## src/rtl/logic_pkg.sv

```systemverilog
`default_nettype none
// ============================================================================
//  Module      : logic_pkg
//  Description : Shared encodings, FSM state type and bitwise fold helper
//                for the logic reduction blocks.
//  Revision    : 1.0 - initial release
// ============================================================================
package logic_pkg;

    localparam logic [1:0] OP_AND  = 2'b00;
    localparam logic [1:0] OP_OR   = 2'b01;
    localparam logic [1:0] OP_XOR  = 2'b10;
    localparam logic [1:0] OP_PASS = 2'b11;

    // Widest operand the fold helper supports; callers zero-extend and slice.
    localparam int FOLD_MAX_W = 64;

    typedef enum logic [1:0] {
        IDLE  = 2'd0,
        ACCUM = 2'd1,
        HOLD  = 2'd2
    } state_e;

    function automatic logic [FOLD_MAX_W-1:0] logic_fold(
        input logic [1:0]            op,
        input logic [FOLD_MAX_W-1:0] a,
        input logic [FOLD_MAX_W-1:0] b
    );
        case (op)
            OP_AND:  return a & b;
            OP_OR:   return a | b;
            OP_XOR:  return a ^ b;
            default: return b;
        endcase
    endfunction

endpackage
`default_nettype wire

```

## src/rtl/logic_fold_alu.sv

```systemverilog
`default_nettype none
// ============================================================================
//  Module      : logic_fold_alu
//  Description : Combinational WIDTH-bit AND/OR/XOR/pass selector.
//  Revision    : 1.0 - initial release
// ============================================================================
module logic_fold_alu
    import logic_pkg::*;
#(
    parameter int WIDTH = 8
) (
    input  logic [1:0]       op_i,
    input  logic [WIDTH-1:0] a_i,
    input  logic [WIDTH-1:0] b_i,
    output logic [WIDTH-1:0] y_o
);

    // WIDTH must not exceed FOLD_MAX_W.
    assign y_o = WIDTH'(logic_fold(op_i, FOLD_MAX_W'(a_i), FOLD_MAX_W'(b_i)));

endmodule
`default_nettype wire

```

## src/rtl/logic_reduce_unit.sv

```systemverilog
`default_nettype none
// ============================================================================
//  Module      : logic_reduce_unit
//  Description : Folds a valid/ready operand stream into one registered
//                result per frame, with operand count and truncation flag.
//  Revision    : 1.0 - initial release
// ============================================================================
module logic_reduce_unit
    import logic_pkg::*;
#(
    parameter int WIDTH   = 8,
    parameter int MAX_OPS = 16,
    localparam int CW     = $clog2(MAX_OPS + 1)
) (
    input  logic             clk,
    input  logic             rst_n,
    input  logic [1:0]       op_sel_i,
    input  logic             inv_i,
    input  logic             in_valid_i,
    output logic             in_ready_o,
    input  logic [WIDTH-1:0] in_data_i,
    input  logic             in_last_i,
    output logic             out_valid_o,
    input  logic             out_ready_i,
    output logic [WIDTH-1:0] out_data_o,
    output logic [CW-1:0]    out_count_o,
    output logic             out_trunc_o
);

    state_e           state_q, state_d;
    logic [WIDTH-1:0] acc_q, acc_d;
    logic [CW-1:0]    count_q, count_d;
    logic [1:0]       op_q, op_d;
    logic             inv_q, inv_d;
    logic             in_ready_q, in_ready_d;
    logic             out_valid_q, out_valid_d;
    logic [WIDTH-1:0] out_data_q, out_data_d;
    logic [CW-1:0]    out_count_q, out_count_d;
    logic             out_trunc_q, out_trunc_d;

    logic             w_in_beat;
    logic             w_first;
    logic [1:0]       w_alu_op;
    logic             w_inv;
    logic [CW-1:0]    w_count_nx;
    logic             w_limit;
    logic [WIDTH-1:0] w_fold;

    // The first beat of a frame loads the operand as-is and uses the live
    // op_sel/inv; later beats use the values latched on that first beat.
    assign w_in_beat  = in_valid_i & in_ready_q;
    assign w_first    = (state_q == IDLE);
    assign w_alu_op   = w_first ? OP_PASS : op_q;
    assign w_inv      = w_first ? inv_i : inv_q;
    assign w_count_nx = w_first ? CW'(1) : count_q + CW'(1);
    assign w_limit    = (w_count_nx == CW'(MAX_OPS));

    logic_fold_alu #(
        .WIDTH (WIDTH)
    ) u_alu (
        .op_i (w_alu_op),
        .a_i  (acc_q),
        .b_i  (in_data_i),
        .y_o  (w_fold)
    );

    always_comb begin
        state_d     = state_q;
        acc_d       = acc_q;
        count_d     = count_q;
        op_d        = op_q;
        inv_d       = inv_q;
        out_valid_d = out_valid_q;
        out_data_d  = out_data_q;
        out_count_d = out_count_q;
        out_trunc_d = out_trunc_q;
        case (state_q)
            IDLE, ACCUM: begin
                if (w_in_beat) begin
                    acc_d   = w_fold;
                    count_d = w_count_nx;
                    if (w_first) begin
                        op_d  = op_sel_i;
                        inv_d = inv_i;
                    end
                    if (in_last_i || w_limit) begin
                        state_d     = HOLD;
                        out_valid_d = 1'b1;
                        out_data_d  = w_fold ^ {WIDTH{w_inv}};
                        out_count_d = w_count_nx;
                        out_trunc_d = w_limit & ~in_last_i;
                    end else begin
                        state_d = ACCUM;
                    end
                end
            end
            HOLD: begin
                if (out_valid_q && out_ready_i) begin
                    out_valid_d = 1'b0;
                    state_d     = IDLE;
                end
            end
            default: state_d = IDLE;
        endcase
    end

    assign in_ready_d = (state_d != HOLD);

    always_ff @(posedge clk or negedge rst_n) begin
        if (!rst_n) begin
            state_q     <= IDLE;
            acc_q       <= '0;
            count_q     <= '0;
            op_q        <= OP_AND;
            inv_q       <= 1'b0;
            in_ready_q  <= 1'b1;
            out_valid_q <= 1'b0;
            out_data_q  <= '0;
            out_count_q <= '0;
            out_trunc_q <= 1'b0;
        end else begin
            state_q     <= state_d;
            acc_q       <= acc_d;
            count_q     <= count_d;
            op_q        <= op_d;
            inv_q       <= inv_d;
            in_ready_q  <= in_ready_d;
            out_valid_q <= out_valid_d;
            out_data_q  <= out_data_d;
            out_count_q <= out_count_d;
            out_trunc_q <= out_trunc_d;
        end
    end

    assign in_ready_o  = in_ready_q;
    assign out_valid_o = out_valid_q;
    assign out_data_o  = out_data_q;
    assign out_count_o = out_count_q;
    assign out_trunc_o = out_trunc_q;

endmodule
`default_nettype wire
```

## config.mk

```make
export PLATFORM = ihp-sg13g2
export DESIGN_NAME = logic_reduce_unit
export DESIGN_NICKNAME = d
export VERILOG_FILES = /design/src/rtl/logic_pkg.sv /design/src/rtl/logic_fold_alu.sv /design/src/rtl/logic_reduce_unit.sv
export SDC_FILE = /design/constraint.sdc
export NUM_CORES = 1
export LEC_CHECK = 0
export ABC_AREA = 1
export BUFFER_PORTS_ARGS = -buffer_cell sg13g2_buf_2
export CORE_MARGIN = 24
export CORE_UTILIZATION = 30
export CTS_CLUSTER_SIZE = 4
export DETAILED_ROUTE_END_ITERATION = 10
export PLACE_DENSITY_LB_ADDON = 0.25
export SLEW_MARGIN = 20
export SYNTH_ARGS = -nofsm -noshare
export SYNTH_HDL_FRONTEND = slang
export SYNTH_SLANG_ARGS = --single-unit
```

## constraint.sdc

```tcl
create_clock -name clk -period 2.9 [get_ports clk]
set_input_delay 0.58 -clock clk [delete_from_list [all_inputs] [get_ports clk]]
set_output_delay 0.58 -clock clk [all_outputs]
set_load 0.05 [all_outputs]
```

==> qor.json, run 1 <==
{
  "drcViolationCount": {"value": 0},
  "crit-reg2reg-capture": {"value": "out_data_o[1]"},
  "worstSetupEndpoint": {"value": "out_data_o[1]"},
  "drt_iter0_drc": {"value": 88},
  "hold_class": {"value": "register to register"},
  "htree_num_levels": {"value": 3},
  "largest_net_degree_at_the_start_of_global_routing": {"value": 9},
  "drv_fanout": {"value": 0},
  "first_global_vias": {"value": 1731},
  "floorplan.tapcells": {"value": 0},
  "postCtsSetupRepairBufs": {"value": 0},
  "worst_ep_required_time": {"value": 3000, "unit": "ps"},
  "clock-sinks": {"value": 34},
  "synth_top_area_share": {"value": 0.487},
  "p_per_area": {"value": 514, "unit": "nW/um^2"},
  "final_net_count": {"value": 320},
  "netlist_top_cells_area": {"value": "sg13g2_dfrbpq_1, sg13g2_nand2_1, sg13g2_nand3_1, sg13g2_inv_1, sg13g2_a21oi_1"},
  "post_synth.cell_area_avg": {"value": 13.5, "unit": "um^2"},
  "wl_metal2": {"value": 3.57, "unit": "mm"},
  "post_synth_most_frequent_cells": {"value": "sg13g2_nand2_1, sg13g2_nand3_1, sg13g2_dfrbpq_1"},
  "dpl.hpwl": {"value": 5.46, "unit": "mm"},
  "routed-wl-metal4": {"value": 137, "unit": "um"},
  "hold_viol_final": {"value": 0},
  "port-buffer-count": {"value": 31},
  "grt_first_pass_wirelength": {"value": 11.0, "unit": "mm"},
  "die_height": {"value": 155, "unit": "um"},
  "max-cap-violations": {"value": 0},
  "synth_area": {"value": 3420, "unit": "um^2"},
  "clock_path_buffers": {"value": 2},
  "timing_worst_setup_path_type": {"value": "input pin to register"},
  "worstMarginPinSlew": {"value": 241, "unit": "ps"},
  "synth_warnings": {"value": 1},
  "synth-seq-area-share": {"value": 0.487},
  "grt_antenna_before_repair": {"value": 0},
  "vdd.ir_drop.worst": {"value": 5.46, "unit": "mV"},
  "cts_resized": {"value": 0},
  "floorplan.die_area": {"value": 24000, "unit": "um^2"},
  "clock-root-buffer": {"value": "sg13g2_buf_4"},
  "setup.reg_to_reg.worst_slack": {"value": 1530, "unit": "ps"},
  "final-instance-count-excl-fill": {"value": 308},
  "leakagePower": {"value": 0.446, "unit": "uW"},
  "synth_net_count": {"value": 269},
  "antennaDiodeCount": {"value": 0},
  "path_max_fanout": {"value": 8},
  "clock.fmax": {"value": 675, "unit": "MHz"},
  "wl_per_cell": {"value": 22.7, "unit": "um"},
  "coreArea": {"value": 10900, "unit": "um^2"},
  "finClkSkew": {"value": 5.46, "unit": "ps"},
  "ys_seq_elements": {"value": 34},
  "rsz0062_at_grt": {"value": "no"},
  "timing.final.max_slew_violations": {"value": 0},
  "synth_cell_type_count": {"value": 18},
  "width_of_the_chip": {"value": 155, "unit": "um"},
  "globalRouteTotalUtil": {"value": 0.0424},
  "count_leader_synth": {"value": "sg13g2_nand2_1"},
  "globalRoute.totalOverflow": {"value": 0},
  "start_util": {"value": 0.314},
  "wl_metal3": {"value": 3.30, "unit": "mm"},
  "finish.utilization": {"value": 0.360},
  "dpl.cell_count": {"value": 293},
  "finalCritPeriodShare": {"value": 0.511},
  "finalSetupViolCount": {"value": 0},
  "synthFlopType": {"value": "sg13g2_dfrbpq_1"},
  "layout-drive-gt1-share": {"value": 0.172},
  "drt_first_pass_iters": {"value": 4},
  "drtAntennaViolNets": {"value": 0},
  "route.final.wire_length": {"value": 7.00, "unit": "mm"},
  "setup-tns-final": {"value": 0, "unit": "ps"},
  "critPathArrivalTime": {"value": 1580, "unit": "ps"},
  "tritoncts": {"value": "done"},
  "route.detailed.vias_per_inst": {"value": 5.64},
  "worst_setup_path_start_kind": {"value": "input pin"},
  "relSlewSlack": {"value": 0.904},
  "number_of_buffers_inserted_during_clock_tree_synthesis": {"value": 9},
  "worstReg2RegStart": {"value": "count_q[1]"},
  "dr_total_vias": {"value": 1736},
  "final_period_minus_worst_setup_slack": {"value": 1480, "unit": "ps"},
  "ioPinCount": {"value": 32},
  "post_synth_inst_count": {"value": 253},
  "hold_start": {"value": "out_count_o[4]"},
  "hold_buffers": {"value": 0},
  "clk_latency": {"value": 220, "unit": "ps"},
  "worst_setup_path_startpoint": {"value": "in_valid_i"},
  "rr_worst_depth": {"value": 11},
  "worst_setup_hold_path_clk_slew": {"value": 40, "unit": "ps"},
  "yosys.area.top_type": {"value": "sg13g2_dfrbpq_1"},
  "globalplace.congestion": {"value": 0.491},
  "syn_to_final_growth": {"value": 14.5, "unit": "%"},
  "num_rows": {"value": 27},
  "fill_cells": {"value": 729},
  "status": {"value": "finished clean"},
  "setup.worst_path.end_class": {"value": "register"}
}
-- power by group --
group / switching (uW) / internal (uW)
Clock: 115 / 120
Combinational: 532 / 244
Sequential: 86.7 / 914
-- area by class of cell --
cell class                 count  area (um^2)  area share
timing repair buffer          45          383      0.0978
multi-input combinational    179         1510       0.385
clock inverter                 6         32.7     0.00834
inverter                      35          196      0.0500
sequential                    34         1670       0.425
clock buffer                   9          131      0.0334
-- registers in the layout (all words and copies together) (netlist names) --
name / count
op_q: 2
acc_q: 8
out_count_o: 5
count_q: 5
out_valid_o: 1
out_data_o: 8
out_trunc_o: 1
in_ready_o: 1
state_q: 2
inv_q: 1
-- placed cells by master (no fill, tap or decap), types with 9 or more instances in the layout --
master	instances
sg13g2_nand2_1	72
sg13g2_nand3_1	41
sg13g2_inv_1	38
sg13g2_dfrbpq_1	34
sg13g2_buf_2	31
sg13g2_a21oi_1	17
sg13g2_nor2_1	14
sg13g2_buf_1	14
sg13g2_o21ai_1	11
sg13g2_buf_4	9
-- cells by family after synthesis --
family,Yosys count,share of synthesized area
buffers and inverters,40,0.0721
and+or+nand+nor,147,0.350
AOI/OAI and AO/OA,31,0.0859
DFF,34,0.487
muxes,1,0.00531
-- worst max-delay path, cell delays in order --
cell	delay [ps]
sg13g2_buf_2	50
sg13g2_nor2b_2	130
sg13g2_nand2_1	170
sg13g2_inv_2	130
sg13g2_nand2_2	130
sg13g2_buf_1	140
sg13g2_inv_2	110
sg13g2_nand3_1	100
sg13g2_nand2_1	40
-- metrics by stage --
stage / area [um^2] / setup slack (ps) / total power, uW / hold slack, ps
after floorplan: 3420 / 1590 / 1550 / 268
after global placement: 3750 / 1250 / 1790 / 278
after detailed placement: 3750 / 1170 / 1800 / 281
after CTS: 3920 / 1410 / 2030 / 293
after global routing: 3920 / 1310 / 2160 / 320
final: 3920 / 1420 / 2010 / 288
-- per-layer routing --
layer   track usage  part of all wire  vias up
Metal5            0                 0        -
Metal4            0             0.020        0
Metal3       0.0736              0.47       29
Metal2       0.0983              0.51      763
Metal1            -                 -      944
-- worst min-delay path by stage --
stage,to,cells after the start
6_report,out_count_o[4],2
3_3_place_gp,out_count_o[3],2
4_1_cts,out_count_o[2],2
3_5_place_dp,out_count_o[4],2
2_1_floorplan,count_q[3],2
5_1_grt,out_count_o[3],2
No activity file was read; power rests on OpenSTA's default activity.
==> run 2, diff against run 1 <==
Clock period 2.9 ns to 1.4 ns, I/O delays scaled along.
==> run 2 against run 1 <==
Die area did not move. Sequential share of layout area shrank 0.39 points. Worst setup slack lost 1200 ps. Combinational power grew 110%. First-iteration DRC count is 31% higher. Routed wire length grew 4.6%. Cell count increased by 1.6%. Sequential power grew 110%. Utilization rose by 0.33 points. Clock-buffer cell count stayed put. Largest cell class unchanged.
==> qor.json, run 2 (synthesized netlist as in run 1, its figures left out) <==
{
  "p_seq_frac": {"value": 0.493},
  "largest_net_degree_at_the_start_of_global_routing": {"value": 9},
  "setup.worst_path.end_class": {"value": "register"},
  "relSlewSlack": {"value": 0.914},
  "worst_ep_required_time": {"value": 1510, "unit": "ps"},
  "clk_latency": {"value": 230, "unit": "ps"},
  "num_rows": {"value": 27},
  "hold_viol_final": {"value": 0},
  "die_height": {"value": 155, "unit": "um"},
  "vdd.ir_drop.worst": {"value": 5.02, "unit": "mV"},
  "rsz0062_at_grt": {"value": "no"},
  "setup.reg_to_reg.worst_slack": {"value": 190, "unit": "ps"},
  "timing.final.max_slew_violations": {"value": 0},
  "drt_iter0_drc": {"value": 115},
  "clock_path_buffers": {"value": 2},
  "finClkSkew": {"value": 4.75, "unit": "ps"},
  "cts_resized": {"value": 0},
  "globalRoute.totalOverflow": {"value": 0},
  "width_of_the_chip": {"value": 155, "unit": "um"},
  "power.share.combinational": {"value": 0.387},
  "final_net_count": {"value": 325},
  "wl_metal2": {"value": 3.85, "unit": "mm"},
  "globalRouteTotalUtil": {"value": 0.0437},
  "coreArea": {"value": 10900, "unit": "um^2"},
  "number_of_buffers_inserted_during_clock_tree_synthesis": {"value": 9},
  "leakagePower": {"value": 0.442, "unit": "uW"},
  "drv_fanout": {"value": 0},
  "layout.cells.most_common_list": {"value": "sg13g2_nand2_1, sg13g2_nand3_1, sg13g2_inv_1, sg13g2_dfrbpq_1, sg13g2_buf_2"},
  "power_frac_clock": {"value": 0.119},
  "worst_setup_hold_path_clk_slew": {"value": 40, "unit": "ps"},
  "dpl.hpwl": {"value": 5.61, "unit": "mm"},
  "start_util": {"value": 0.314},
  "clock.fmax": {"value": 824, "unit": "MHz"},
  "route.detailed.vias_per_inst": {"value": 5.56},
  "worstMarginPinSlew": {"value": 217, "unit": "ps"},
  "worst_setup_path_start_kind": {"value": "register"},
  "place_area": {"value": 3790, "unit": "um^2"},
  "design_area": {"value": 3950, "unit": "um^2"},
  "ioPinCount": {"value": 32},
  "floorplan.tapcells": {"value": 0},
  "wl_metal3": {"value": 3.38, "unit": "mm"},
  "timing_worst_setup_path_type": {"value": "register to register"},
  "clock-sinks": {"value": 34},
  "globalplace.congestion": {"value": 0.484},
  "max-cap-violations": {"value": 0},
  "drcViolationCount": {"value": 0},
  "wl_per_cell": {"value": 23.4, "unit": "um"},
  "grt_first_pass_wirelength": {"value": 11.5, "unit": "mm"},
  "drt_first_pass_iters": {"value": 6},
  "fill_cells": {"value": 739},
  "finalSetupViolCount": {"value": 0},
  "antennaDiodeCount": {"value": 0},
  "postCtsSetupRepairBufs": {"value": 0},
  "floorplan.die_area": {"value": 24000, "unit": "um^2"},
  "clock-root-buffer": {"value": "sg13g2_buf_4"},
  "routed-wl-metal4": {"value": 103, "unit": "um"},
  "most_frequent_standard_cell_in_the_layout_excluding_fill_and_tap_cells": {"value": "sg13g2_nand2_1"},
  "cellInternalPower": {"value": 2650, "unit": "uW"},
  "htree_num_levels": {"value": 3},
  "route.final.wire_length": {"value": 7.33, "unit": "mm"},
  "hold_buffers": {"value": 0},
  "hold_class": {"value": "input pin to register"},
  "final_period_minus_worst_setup_slack": {"value": 1210, "unit": "ps"},
  "dr.max_layer_used": {"value": "Metal4"},
  "layout-drive-gt1-share": {"value": 0.169},
  "switching_power": {"value": 1530, "unit": "uW"},
  "syn_to_final_growth": {"value": 15.5, "unit": "%"},
  "drtAntennaViolNets": {"value": 0},
  "critPathArrivalTime": {"value": 1330, "unit": "ps"},
  "tritoncts": {"value": "done"},
  "first_global_vias": {"value": 1798},
  "dr_total_vias": {"value": 1740},
  "setup-tns-final": {"value": 0, "unit": "ps"},
  "path_max_fanout": {"value": 8},
  "finalCritPeriodShare": {"value": 0.867},
  "status": {"value": "finished clean"},
  "grt_antenna_before_repair": {"value": 0},
  "p_per_area": {"value": 1060, "unit": "nW/um^2"},
  "port-buffer-count": {"value": 31},
  "switching_share": {"value": 0.366}
}
[run 2: worst max-delay path: stages (launching register included)]
cell	delay, ps
sg13g2_dfrbpq_1	200
sg13g2_nand2_2	60
sg13g2_inv_1	60
sg13g2_nand2_2	70
sg13g2_nor2_2	70
sg13g2_nand3_1	150
sg13g2_nand2_1	100
sg13g2_nand2_2	90
sg13g2_buf_1	160
sg13g2_a21o_1	140
[run 2: stage by stage]
stage / cells / power (uW) / util / setup slack, ps / hold slack [ps]
3_3_place_gp: 298 / 3700 / 0.348 / 242 / 277
6_report: 313 / 4180 / 0.363 / 187 / 240
5_1_grt: 313 / 4480 / 0.363 / 32.9 / 231
2_1_floorplan: 253 / 3210 / - / 394 / 268
4_1_cts: 313 / 4230 / 0.363 / 181 / 231
3_5_place_dp: 298 / 3730 / 0.348 / 208 / 278
[run 2: metal layers]
| metal | GRT usage | up-vias |
|---|---|---|
| Metal4 | 0 | 0 |
| Metal5 | 0 | - |
| Metal1 | - | 950 |
| Metal2 | 0.104 | 767 |
| Metal3 | 0.0737 | 23 |
[run 2: path summary, 6_finish.rpt]
check | startpoint | endpoint | cells past startpoint
min reg2reg | out_count_o[1] | out_count_o[1] | 2
max in group asynchronous | rst_n | acc_q[0] | 2
min | op_sel_i[0] | op_q[0] | 3
max | count_q[1] | out_trunc_o | 9
min in group asynchronous | rst_n | acc_q[7] | 1
max reg2reg | count_q[1] | out_trunc_o | 9
[run 2: cell type report]
cell class                      instances  area, um^2  share of cell area
Clock buffer                            9         131              0.0331
Clock inverter                          6        32.7             0.00826
Inverter                               35         196              0.0496
Multi-Input combinational cell        179        1510               0.382
Sequential cell                        34        1670               0.421
Timing Repair Buffer                   50         419               0.106
[run 2: power by group through the flow]
stage / sequential, uW / combinational, uW / clock (uW)
finish: 2070 / 1620 / 500
global placement: 2080 / 1620 / 0
detailed placement: 2080 / 1640 / 0
global route: 2110 / 1810 / 559
floorplan: 2340 / 875 / 0
CTS: 2070 / 1650 / 514
